### src/rtl/mem_arb_pkg.sv
// Shared types for the two-port memory arbiter: FSM state encoding and port indices.
package mem_arb_pkg;

  typedef enum logic [1:0] {
    ST_IDLE   = 2'd0,
    ST_ACCESS = 2'd1,
    ST_RESP   = 2'd2
  } state_e;

  localparam logic PORT_CPU = 1'b0;
  localparam logic PORT_AUX = 1'b1;

endpackage

### src/rtl/mem_arbiter_rr_pick2.sv
// Combinational two-way round-robin selector: on a tie the port that did not
// own the bus last time wins.
module rr_pick2
  import mem_arb_pkg::*;
(
  input  logic [1:0] req,
  input  logic       last,
  output logic       valid,
  output logic       sel
);

  // Winner selection from the current request vector
  always_comb begin
    valid = 1'b0;
    sel   = PORT_CPU;
    case (req)
      2'b01: begin
        valid = 1'b1;
        sel   = PORT_CPU;
      end
      2'b10: begin
        valid = 1'b1;
        sel   = PORT_AUX;
      end
      2'b11: begin
        valid = 1'b1;
        sel   = ~last;
      end
      default: begin
        valid = 1'b0;
        sel   = PORT_CPU;
      end
    endcase
  end

endmodule

### src/rtl/mem_arbiter.sv
// Two-port memory bus arbiter: round-robin grant, strobed access with bounded
// wait for mem_ready, one-cycle done/err pulse and per-port read data hold.
module mem_arbiter
  import mem_arb_pkg::*;
#(
  parameter int ADDR_WIDTH = 20,
  parameter int DATA_WIDTH = 16,
  parameter int TIMEOUT    = 15
) (
  input  logic                  clk,
  input  logic                  reset_n,
  input  logic                  m0_req,
  input  logic                  m0_we,
  input  logic [ADDR_WIDTH-1:0] m0_addr,
  input  logic [DATA_WIDTH-1:0] m0_wdata,
  output logic                  m0_gnt,
  output logic                  m0_done,
  output logic                  m0_err,
  output logic [DATA_WIDTH-1:0] m0_rdata,
  input  logic                  m1_req,
  input  logic                  m1_we,
  input  logic [ADDR_WIDTH-1:0] m1_addr,
  input  logic [DATA_WIDTH-1:0] m1_wdata,
  output logic                  m1_gnt,
  output logic                  m1_done,
  output logic                  m1_err,
  output logic [DATA_WIDTH-1:0] m1_rdata,
  output logic [ADDR_WIDTH-1:0] mem_addr,
  output logic [DATA_WIDTH-1:0] mem_wdata,
  input  logic [DATA_WIDTH-1:0] mem_rdata,
  output logic                  mem_read,
  output logic                  mem_write,
  input  logic                  mem_ready,
  output logic                  busy,
  output logic                  owner
);

  localparam int CW = $clog2(TIMEOUT + 1);
  localparam logic [CW-1:0] CNT_LAST = CW'(TIMEOUT - 1);
  localparam logic [CW-1:0] CNT_ONE  = CW'(1);
  localparam logic [CW-1:0] CNT_ZERO = CW'(0);

  state_e                state_q, state_d;
  logic [CW-1:0]         cnt_q, cnt_d;
  logic                  last_q, last_d;
  logic                  owner_q, owner_d;
  logic                  we_q, we_d;
  logic [ADDR_WIDTH-1:0] addr_q, addr_d;
  logic [DATA_WIDTH-1:0] wdata_q, wdata_d;
  logic [1:0]            gnt_q, gnt_d;
  logic [1:0]            done_q, done_d;
  logic [1:0]            err_q, err_d;
  logic [DATA_WIDTH-1:0] rdata0_q, rdata0_d;
  logic [DATA_WIDTH-1:0] rdata1_q, rdata1_d;
  logic                  rd_q, rd_d;
  logic                  wr_q, wr_d;
  logic                  busy_q, busy_d;

  logic                  pick_valid_s;
  logic                  pick_sel_s;
  logic                  sel_we_s;
  logic [ADDR_WIDTH-1:0] sel_addr_s;
  logic [DATA_WIDTH-1:0] sel_wdata_s;

  rr_pick2 u_pick (
    .req   ({m1_req, m0_req}),
    .last  (last_q),
    .valid (pick_valid_s),
    .sel   (pick_sel_s)
  );

  // Route the winning port's request fields toward the latch registers
  always_comb begin
    if (pick_sel_s == PORT_AUX) begin
      sel_we_s    = m1_we;
      sel_addr_s  = m1_addr;
      sel_wdata_s = m1_wdata;
    end else begin
      sel_we_s    = m0_we;
      sel_addr_s  = m0_addr;
      sel_wdata_s = m0_wdata;
    end
  end

  // Next-state and next-output computation; pulses default low every cycle
  always_comb begin
    state_d  = state_q;
    cnt_d    = cnt_q;
    last_d   = last_q;
    owner_d  = owner_q;
    we_d     = we_q;
    addr_d   = addr_q;
    wdata_d  = wdata_q;
    gnt_d    = 2'b00;
    done_d   = 2'b00;
    err_d    = 2'b00;
    rdata0_d = rdata0_q;
    rdata1_d = rdata1_q;
    rd_d     = rd_q;
    wr_d     = wr_q;
    busy_d   = busy_q;
    case (state_q)
      ST_IDLE: begin
        if (pick_valid_s) begin
          state_d           = ST_ACCESS;
          cnt_d             = CNT_ZERO;
          last_d            = pick_sel_s;
          owner_d           = pick_sel_s;
          we_d              = sel_we_s;
          addr_d            = sel_addr_s;
          wdata_d           = sel_wdata_s;
          gnt_d[pick_sel_s] = 1'b1;
          rd_d              = ~sel_we_s;
          wr_d              = sel_we_s;
          busy_d            = 1'b1;
        end else begin
          state_d = ST_IDLE;
        end
      end
      ST_ACCESS: begin
        // A ready on the final counted cycle still completes successfully
        if (mem_ready || (cnt_q == CNT_LAST)) begin
          state_d         = ST_RESP;
          rd_d            = 1'b0;
          wr_d            = 1'b0;
          done_d[owner_q] = 1'b1;
          err_d[owner_q]  = ~mem_ready;
          if (mem_ready && !we_q) begin
            if (owner_q == PORT_AUX) begin
              rdata1_d = mem_rdata;
            end else begin
              rdata0_d = mem_rdata;
            end
          end else begin
            rdata0_d = rdata0_q;
          end
        end else begin
          cnt_d = cnt_q + CNT_ONE;
        end
      end
      ST_RESP: begin
        state_d = ST_IDLE;
        busy_d  = 1'b0;
      end
      default: begin
        state_d = ST_IDLE;
        rd_d    = 1'b0;
        wr_d    = 1'b0;
        busy_d  = 1'b0;
      end
    endcase
  end

  // State and registered outputs
  always_ff @(posedge clk or negedge reset_n) begin
    if (!reset_n) begin
      state_q  <= ST_IDLE;
      cnt_q    <= CNT_ZERO;
      last_q   <= PORT_AUX;
      owner_q  <= PORT_CPU;
      we_q     <= 1'b0;
      addr_q   <= {ADDR_WIDTH{1'b0}};
      wdata_q  <= {DATA_WIDTH{1'b0}};
      gnt_q    <= 2'b00;
      done_q   <= 2'b00;
      err_q    <= 2'b00;
      rdata0_q <= {DATA_WIDTH{1'b0}};
      rdata1_q <= {DATA_WIDTH{1'b0}};
      rd_q     <= 1'b0;
      wr_q     <= 1'b0;
      busy_q   <= 1'b0;
    end else begin
      state_q  <= state_d;
      cnt_q    <= cnt_d;
      last_q   <= last_d;
      owner_q  <= owner_d;
      we_q     <= we_d;
      addr_q   <= addr_d;
      wdata_q  <= wdata_d;
      gnt_q    <= gnt_d;
      done_q   <= done_d;
      err_q    <= err_d;
      rdata0_q <= rdata0_d;
      rdata1_q <= rdata1_d;
      rd_q     <= rd_d;
      wr_q     <= wr_d;
      busy_q   <= busy_d;
    end
  end

  assign m0_gnt    = gnt_q[0];
  assign m1_gnt    = gnt_q[1];
  assign m0_done   = done_q[0];
  assign m1_done   = done_q[1];
  assign m0_err    = err_q[0];
  assign m1_err    = err_q[1];
  assign m0_rdata  = rdata0_q;
  assign m1_rdata  = rdata1_q;
  assign mem_addr  = addr_q;
  assign mem_wdata = wdata_q;
  assign mem_read  = rd_q;
  assign mem_write = wr_q;
  assign busy      = busy_q;
  assign owner     = owner_q;

endmodule

### config.mk
export PLATFORM = ihp-sg13g2
export DESIGN_NAME = mem_arbiter
export DESIGN_NICKNAME = d
export VERILOG_FILES = /design/src/rtl/mem_arb_pkg.sv /design/src/rtl/mem_arbiter_rr_pick2.sv /design/src/rtl/mem_arbiter.sv
export SDC_FILE = /design/constraint.sdc
export NUM_CORES = 1
export LEC_CHECK = 0
export BUFFER_PORTS_ARGS = -buffer_cell sg13g2_buf_2
export CAP_MARGIN = 20
export CORE_MARGIN = 20
export CORE_UTILIZATION = 44
export CTS_CLUSTER_DIAMETER = 150
export DETAILED_ROUTE_END_ITERATION = 12
export PLACE_DENSITY = 0.86
export SYNTH_ARGS = -nofsm -noshare
export SYNTH_HDL_FRONTEND = slang
export SYNTH_SLANG_ARGS = --single-unit
export TNS_END_PERCENT = 5
### constraint.sdc
create_clock -name clk -period 1.2 [get_ports clk]
set_clock_uncertainty 0.2 [all_clocks]
set_input_delay 0.18 -clock clk [delete_from_list [all_inputs] [get_ports clk]]
set_output_delay 0.18 -clock clk [all_outputs]
set_load 0.02 [all_outputs]
-- Yosys cells after proc, flatten, opt, wreduce, memory -nomap -nowiden
Index checks and enable logic that the tools add are counted.
- output and inout port bits: 78
- input bits: 95
- bits in registers: 86
- logic and storage cells: 78
- equal/unequal tests: 9
- bitwise logic cells: 7
- $lt $le $gt $ge: 4
- add/sub/neg operators: 1
- reductions and logical operators: 14
- mux-type cells: 28
- operator list (cell ; number):
    2-to-1 mux 20 bit ; 1
    2-to-1 mux 16 bit ; 1
    2-to-1 mux 2 bit ; 7
    2-to-1 mux 1 bit ; 9
    2-to-1 mux 4 bit ; 2
    one-hot mux 4 bit (2 select lines) ; 1
    AND reduction 4 bit ; 2
    == test 2 bit, second input constant ; 3
    inequality test 2 bit, second input constant ; 3
    NOT 1 bit ; 6
    one-hot mux 1 bit (3 select lines) ; 2
    AND reduction 3 bit ; 2
    adder 4 x 1 -> 4 bit, second input constant ; 1
    == test 2 x 1 -> 1 bit, second input constant ; 2
    == test 4 bit, second input constant ; 1
    less-than comparator 1 x 2 -> 1 bit, second input constant ; 2
    one-hot mux 1 bit (2 select lines) ; 2
    one-hot mux 2 bit (2 select lines) ; 1
    AND reduction 2 bit ; 2
    logical AND 1 bit ; 3
    OR reduction 3 bit ; 1
    AND 2 bit ; 1
    demux 1 bit (select 1 bit) ; 2
    greater-or-equal comparator 1 bit, second input constant ; 2
    4 further kinds ; 4

-- Depth between registers and ports, before layout
Gate-level depths: netlist of the first run.
- depth after elaboration: 8
- gate-level depth with buffers: 7
- depth with buffers taken out: 4

-- Hierarchy
From an unflattened synthesis of the first run, not the netlist that was laid out.
- cells, all modules: 338
- area, all modules: 6731.4 µm²
- by module, submodules not included (module ; seq. area each (µm²) ; cells each ; instances ; area each (µm²)):
    mem_arbiter ; 4213.0 ; 335 ; 1 ; 6707.8
    rr_pick2 ; 0.0 ; 3 ; 1 ; 23.6

-- Least setup slack after synthesis of the first run
OpenSTA, ideal clock, no wires.
- path kind: reg2reg
- from: register state_q[0]
- to: register rdata0_q[10], in the netlist m0_rdata[10]
- clock period less this slack: 1.225 ns
- data required time: 0.877 ns
- cell stages (with the launch flop): 6
- path buffers: 2
- data arrival time: 0.902 ns
- setup time: 0.123 ns
- path slack: -0.025 ns
- path through: dfrbpq_1 > nor2b_2 > and4_1 > buf_8 > buf_16 > mux2_2
- longest elaborated chain between the ends: 2
- ends and longest elaborated chain (element ; line ; source):
    from (decl) ; mem_arbiter.sv:43 ; state_e state_q, state_d;
    from (signal assigned) ; mem_arbiter.sv:173 ; state_q <= state_d;
    == test 2 x 1 -> 1 bit ; mem_arbiter.sv:102 ; case (state_q)
    AND reduction 4 bit (no source line) ; -- ;
    to (signal assigned) ; mem_arbiter.sv:167 ; rdata0_q <= {DATA_WIDTH{1'b0}};
    to (signal assigned) ; mem_arbiter.sv:183 ; rdata0_q <= rdata0_d;
    to (decl) ; mem_arbiter.sv:53 ; logic [DATA_WIDTH-1:0] rdata0_q, rdata0_d;
Every way passes these cells.
A chain may end at the register's enable or synchronous reset.

-- Worst setup path in the final report of the first run
- from: register state_q[0]
- to: register rdata0_q[8], in the netlist m0_rdata[8]
The elaborated chain is that of the path after synthesis.

==> summary by stage, run 1 <==
Synthesis
The total standard cell area after synthesis is 6870 µm². Counting every instance in the synthesized netlist gives 292. The average cell area after synthesis is 23.5 µm². Synthesis instantiated 25 different standard cells from the library. For this run, the number of Yosys warnings is 1. The post-synthesis register bit count is 86.

Sequential cells were found to cover 61.4% of the synthesized design area. Counting every net in the synthesized netlist gives a little under 400.

Placed design
After legalization and detailed placement, the total HPWL measured ~13000 µm. The congestion estimate from routability-driven global placement came to 0.589. The count of buffers added on input and output ports is roughly 170.

Clock network
The H-tree level count is 4. The CTS buffer count is 17. Clock tree synthesis selected as its root buffer the cell sg13g2_buf_4. The CTS tree is built.

Counting every sink on the clock net gives 86. No sink is reached through more buffers than the 2 on the longest clock path. The clock-pin slew of the registers on the worst-case setup and hold paths is 0.04 ns. The clock reaches the later pin of the worst-skew pair after around 0.33 ns.

GRT
The total overflow left after global routing is 0. Entering global routing, the biggest net connects 17 pins. For this run, the total global-route usage over all layers was measured as 9.81%. The via count of the first global-routing pass was 3774. The number of antenna violations at the first check in global routing came to 0. The first-pass GRT wire length is 29000 µm.

Routing
The initial detailed-routing violation count is 207. The detailed-routed wire length on Metal3 is 8210 µm. After detailed routing, the average wire length per cell comes to 32.2 µm. The number of optimization iterations in the first detailed-route pass is 4. The vias after detailed routing is 3533. After detailed routing, the Metal4 layer carries 794 µm of wire. The remaining antenna violation count is 0. The wire length on Metal2 is 11000 µm. After detailed routing, the number of vias per cell comes to about 5.7. The number of DRC violations after detailed routing is 0. The final layout contains routed wiring with a total length of 20000 µm.

Timing
The number of pins exceeding their max-slew limit in the final report is 0. Setup repair after global routing could not meet its margin everywhere. For the pin with the worst max-slew slack, the measured transition is 0.223 ns.

The maximum frequency from static timing analysis is 852 MHz. The total setup violations reported at the end of the flow is 0. The summed negative setup slack over all endpoints is 0 ns. Subtracting the final worst setup slack from the clock period gives 1.17 ns. The final-report hold violation count was 0. The max-fanout violation count is 1.

The share of the cycle needed by the critical path after routing is 97.8%. The relative slew slack is between 90% and 100%.

Critical path
Of all nets on the critical path, the largest fanout is 8. The worst setup path is captured at a flop. The critical setup path kind is flop to flop. The critical path arrival is around 1.2 ns.

The endpoint required time on the critical path is 1.21 ns. The startpoint kind of the worst setup timing path is a flop.

Floorplanning
For this configuration, the core starts out at a cell density of 45.7%. For this floorplan the total number of well-tap instances is 0. The die area is about 27000 µm². Row generation in the floorplan step produced 32 rows. The top-level port count is 173. The core area is about 15000 µm². Measured along the y axis, the die boundary spans 165 µm.

The die outline width is around 160 µm.

Run status
The final reports fail on fanout limit. The flow ran to the end, but the final reports show violations.

Power
The power per cell area is 1120 nW/µm². For this design the static power due to leakage is 0.383 µW. The design draws around 12000 µW. The largest voltage drop on the vdd net is 13.0 mV.

Cells and area
The fraction of layout cells with a size suffix above 1 is 37.1%. The total area of multi-input combinational cells is 2390 µm². The antenna diode instance count is 0. The layout filler cell count is 584. The area growth from synthesis to layout is 58.1%. The net count of the finished layout is 709. The sequential cells in the finished layout cover a total of approximately 4200 µm².

Hold path
The worst min-delay path class is input port to flop.

Job
The number of max-capacitance violations reported is 0.
==> registers in the layout (all words and copies together) (netlist names), 4 cells and up <==
name       flops
m0_rdata      16
m1_rdata      16
mem_addr      20
cnt_q          4
mem_wdata     16
==> power by group <==
part,internal [µW],switching [µW]
sequential,5720,489
combinational,2150,2050
clock,1030,750
==> what timing repair did <==
action,in CTS,in global routing
resized for setup,2,13
hold buffers,93,0
setup endpoints to repair,16,47
hold endpoints to repair,78,0
setup buffers,0,1
pin swaps,0,3
==> area by class of cell <==
| type | count | area share [%] |
|---|---|---|
| Sequential cell | 86 | 38.8 |
| Timing Repair Buffer | 319 | 34.8 |
| Multi-Input combinational cell | 185 | 22.0 |
| Clock buffer | 17 | 3.61 |
| Clock inverter | 10 | 0.501 |
| Inverter | 5 | 0.251 |
==> Yosys cell counts, drive strengths merged <==
cell type	n	area share (%)
o21ai	6	0.79
buf	16	3.7
and4	1	0.21
a22oi	1	0.16
a21oi	4	0.53
nand2b	3	0.40
and3	1	0.18
nor2	2	0.21
nand3	32	4.2
mux2	78	21
inv	5	0.40
nor3	7	0.92
nand4	1	0.16
dfrbpq	86	61
nand2	34	3.6
or2	1	0.13
a21o	6	1.1
and2	6	0.79
nor2b	2	0.32
==> placed cells by master (no fill, tap or decap), drive strengths merged <==
cell,Yosys,routed
nor2,2,2
or2,1,1
and4,1,1
mux2,78,78
nor2b,2,2
nand2,34,34
dlygate4sd3,0,93
a21oi,4,4
nand4,1,1
a21o,6,6
buf,16,243
nor3,7,7
and3,1,1
nand2b,3,3
and2,6,6
a22oi,1,1
dfrbpq,86,86
inv,5,15
nand3,32,32
o21ai,6,6
==> worst paths after layout <==
check	start	end	slack, ns	depth (start not counted)
worst min register to register	last_q	last_q	0.11	1
worst max register to register	state_q[0]	m0_rdata[8]	0.03	4
min in group asynchronous	reset_n	mem_addr[18]	0.28	2
max in group asynchronous	reset_n	busy	0.21	4
worst max-delay path	state_q[0]	m0_rdata[8]	0.03	4
worst min-delay path	m1_req	mem_addr[18]	0.06	5
==> stage by stage <==
step / cells / instance area, µm² / utilization [%] / worst slack [ns] / hold slack [ns]
after floorplan: 292 / 6870 / - / 0.0152 / 0.0770
after global placement: 501 / 8770 / 58.3 / -0.0454 / 0.0968
after detailed placement: 501 / 8770 / 58.3 / -0.0701 / 0.106
after CTS: 621 / 10800 / 71.5 / 0.00608 / 0.0447
after global routing: 622 / 10900 / 72.2 / -0.00567 / 0.0649
final: 622 / 10900 / 72.2 / 0.0263 / 0.0598
==> critical path, cell delays in order, from the launching register on <==
cell and delay [ns]:
sg13g2_dfrbpq_2 0.21, sg13g2_nor2b_2 0.14, sg13g2_and4_2 0.22, sg13g2_buf_8 0.11, sg13g2_mux2_2 0.18
==> routing by layer <==
layer | global-route usage, % | part of all wire (%)
Metal2 | 26.4 | 55
Metal3 | 14.0 | 41
Metal5 | 0 | 0.0050
Metal4 | 0.356 | 4.0
==> logic make-up after synthesis <==
kind of cell    synth area share (%)
simple gates                    11.2
flops                           61.4
mux                             20.8
buf+inv                         4.07
compound gates                  2.59
Note: power is estimated with default switching activity, not from simulation.
==> inputs of run 2 (changes only) <==
- CORE_UTILIZATION: 44 -> 53
- PLACE_DENSITY: 0.86 -> 0.95
- clock period: 1.2 -> 1.4 ns (I/O delays scaled with it)
==> summary by stage, run 2 (synthesized netlist as in run 1, its figures left out) <==
Critical path
The launch point of the worst reg-to-reg path is state_q[0]. Walking the worst path, the cells encountered are nor2b_2 > and4_1 > buf_4 > mux2_2. The kind of end point of the critical path is a flop. For the worst setup path, the data required time is 1.41 ns.

On the critical path, the stage with the largest delay is an instance of sg13g2_and4_1. In this run the worst path has a maximum fanout of 8. The startpoint of the worst setup timing path is state_q[0]. Data arrives at the worst endpoint at 1.32 ns.

For this run, the slowest stage of the critical path takes 0.25 ns. The worst setup path is of the flop to flop kind. The worst setup path is launched from a flop.

GRT
The global routing usage summed across all routing layers is 12.4%. The number of antenna violations at the first check in global routing is 0. Entering global routing, the biggest net connects 17 pins. The first global-routing pass estimated 31300 µm of wire. Global routing finished with a remaining overflow of 0. The via count of the first global-routing pass was 3713.

Floorplanning
The number of well taps is 0. The die outline width is 154 µm. Measured along the y axis, the die boundary spans around 150 µm. The floorplan has 29 rows. The die area is 23700 µm². For this design the top-level I/O count stands at roughly 170.

Once the floorplan was initialized, standard cells occupied approximately 55% of the core. After floorplanning, the core was sized to cover 12400 µm².

Cells and area
The antenna diode instance count is 0. With fillers left out, the area of the finished cells amounts to about 11000 µm². The non-filler instance count after layout is between 600 and 700.

The multi-input combinational cells in the finished layout cover a total of 2370 µm². The most frequent standard cell in the layout excluding fill and tap cells is sg13g2_buf_2. The number of flip-flops in the largest register is 20. The library cells used most frequently in the layout, excluding fill and tap cells, are sg13g2_buf_2 (184), sg13g2_dlygate4sd3_1 (92), sg13g2_dfrbpq_1 (86). The layout filler cell count is 370. Cells with a size suffix above 1 make up 35.4% of the layout. The layout overhead on the synthesized area is 53.3%. For this run, the post-layout net count is 698. The register area is 4210 µm².

Placed design
At the end of routability-driven placement, the weighted congestion stood at about 0.59. The instance area at placement is 8580 µm². The HPWL reported at the end of detailed placement is 13400 µm. Including well taps, the total number of placed cells is 492. At the placement stage, the worst setup path has a slack of about 0.097 ns. The count of buffers inserted at the top-level ports is approximately 170.

Hold path
The startpoint of the most critical hold path is m1_req. The worst min-delay path class is input port to flop.

Clock network
The number of hold buffers added after CTS is 92. The tree is rooted in a sg13g2_buf_4. The number of gates resized after CTS was 0. The clock-pin slew of the registers on the worst-case setup and hold paths is about 0.04 ns. The CTS tree is built. The H-tree generated during clock tree synthesis spans 4 levels.

Once the clock tree was built, the setup fixing pass inserted 0 buffers. Counting the buffers created by CTS gives 17. The CTS sink count is 86. The later pin in the worst-skew pair is clocked with a latency of 0.33 ns. The clock passes through at most 2 buffers.

Timing
The clock period could shrink to 1.31 ns. The transition at the pin with the smallest max-transition slack is 0.243 ns. Setup violations remaining at the end of the flow were counted as 0. Setup repair after global routing left no endpoint under its margin.

Across all setup checks in the final design, the least slack found is 0.0913 ns. In the final timing run, aggregate negative setup slack is 0 ns. The max-fanout violation count is 1. The share of the cycle needed by the critical path after routing is between 90% and 100%. The final-report hold violation count is 0.

The number of pins exceeding their max-slew limit in the final report came to 0. The relative slew slack is approximately 90%. Based on the critical path, the design can be clocked at up to 764 MHz.

Run status
The final reports fail on fanout limit. The flow ran to the end, but the final reports show violations.

Power
The largest voltage drop on the vdd net is ~13 mV. The standby leakage power is 0.237 µW. Dividing total power by cell area gives a power density of 984 nW/µm².

Routing
For this block, the initial DRC count from the detailed router was 375. The remaining antenna violation count is 0. The post-detailed-route via-to-cell ratio is between 6 and 7. The number of optimization iterations in the first detailed-route pass is 4.

Wires add up to 21800 µm. The vias after detailed routing is 3762. For this run, design rule violations remaining after detail routing come to 0. Dividing the detail-routed wire length by the instance count gives 35.7 µm.

Job
The number of max-capacitance violations reported is 0.
[run 2: routing by layer]
layer   vias up  wire length, µm  global-route usage [%]
Metal1     1719                -                       -
Metal2     1814            11600                    34.5
Metal3      229             8270                    15.8
Metal4        0             1980                    1.76
Metal5        -                0                       0
[run 2: metrics by stage]
stage	hold slack [ns]	util, %	total power, µW
finish	0.0332	84.8	10400
global placement	0.0993	69.1	8380
global route	0.0289	84.8	10800
detailed placement	0.108	69.1	8520
floorplan	0.0870	-	7140
CTS	0.0277	84.8	10200
[run 2: worst max-delay path: cells and delay by family, from the launching register on]
family,cells,cell delay (ns)
AND/OR/NAND/NOR,2,0.40
flip-flops,1,0.22
multiplexers,1,0.19
buffers and inverters,1,0.17
[run 2: final cells by class]
cell class / count / share of cell area, %
clock inverters: 10 / 0.517
multi-input cells: 185 / 22.5
clock buffers: 17 / 3.72
repair buffers: 308 / 32.9
flip-flops and latches: 86 / 40.0
inverters: 5 / 0.259
[run 2: where the power goes]
group | internal (µW) | switching, µW
combinational | 1670 | 1770
clock | 882 | 653
sequential | 4900 | 481
total | 7450 | 2900
[run 2: path summary, 6_finish.rpt]
check | to | cells past startpoint | slack (ns)
max | m0_rdata[8] | 4 | 0.09
min | gnt_q[1] | 3 | 0.03
max reg2reg | m0_rdata[8] | 4 | 0.09
min reg2reg | last_q | 1 | 0.11
max in group asynchronous | m1_rdata[2] | 4 | 0.23
min in group asynchronous | m1_rdata[1] | 2 | 0.30
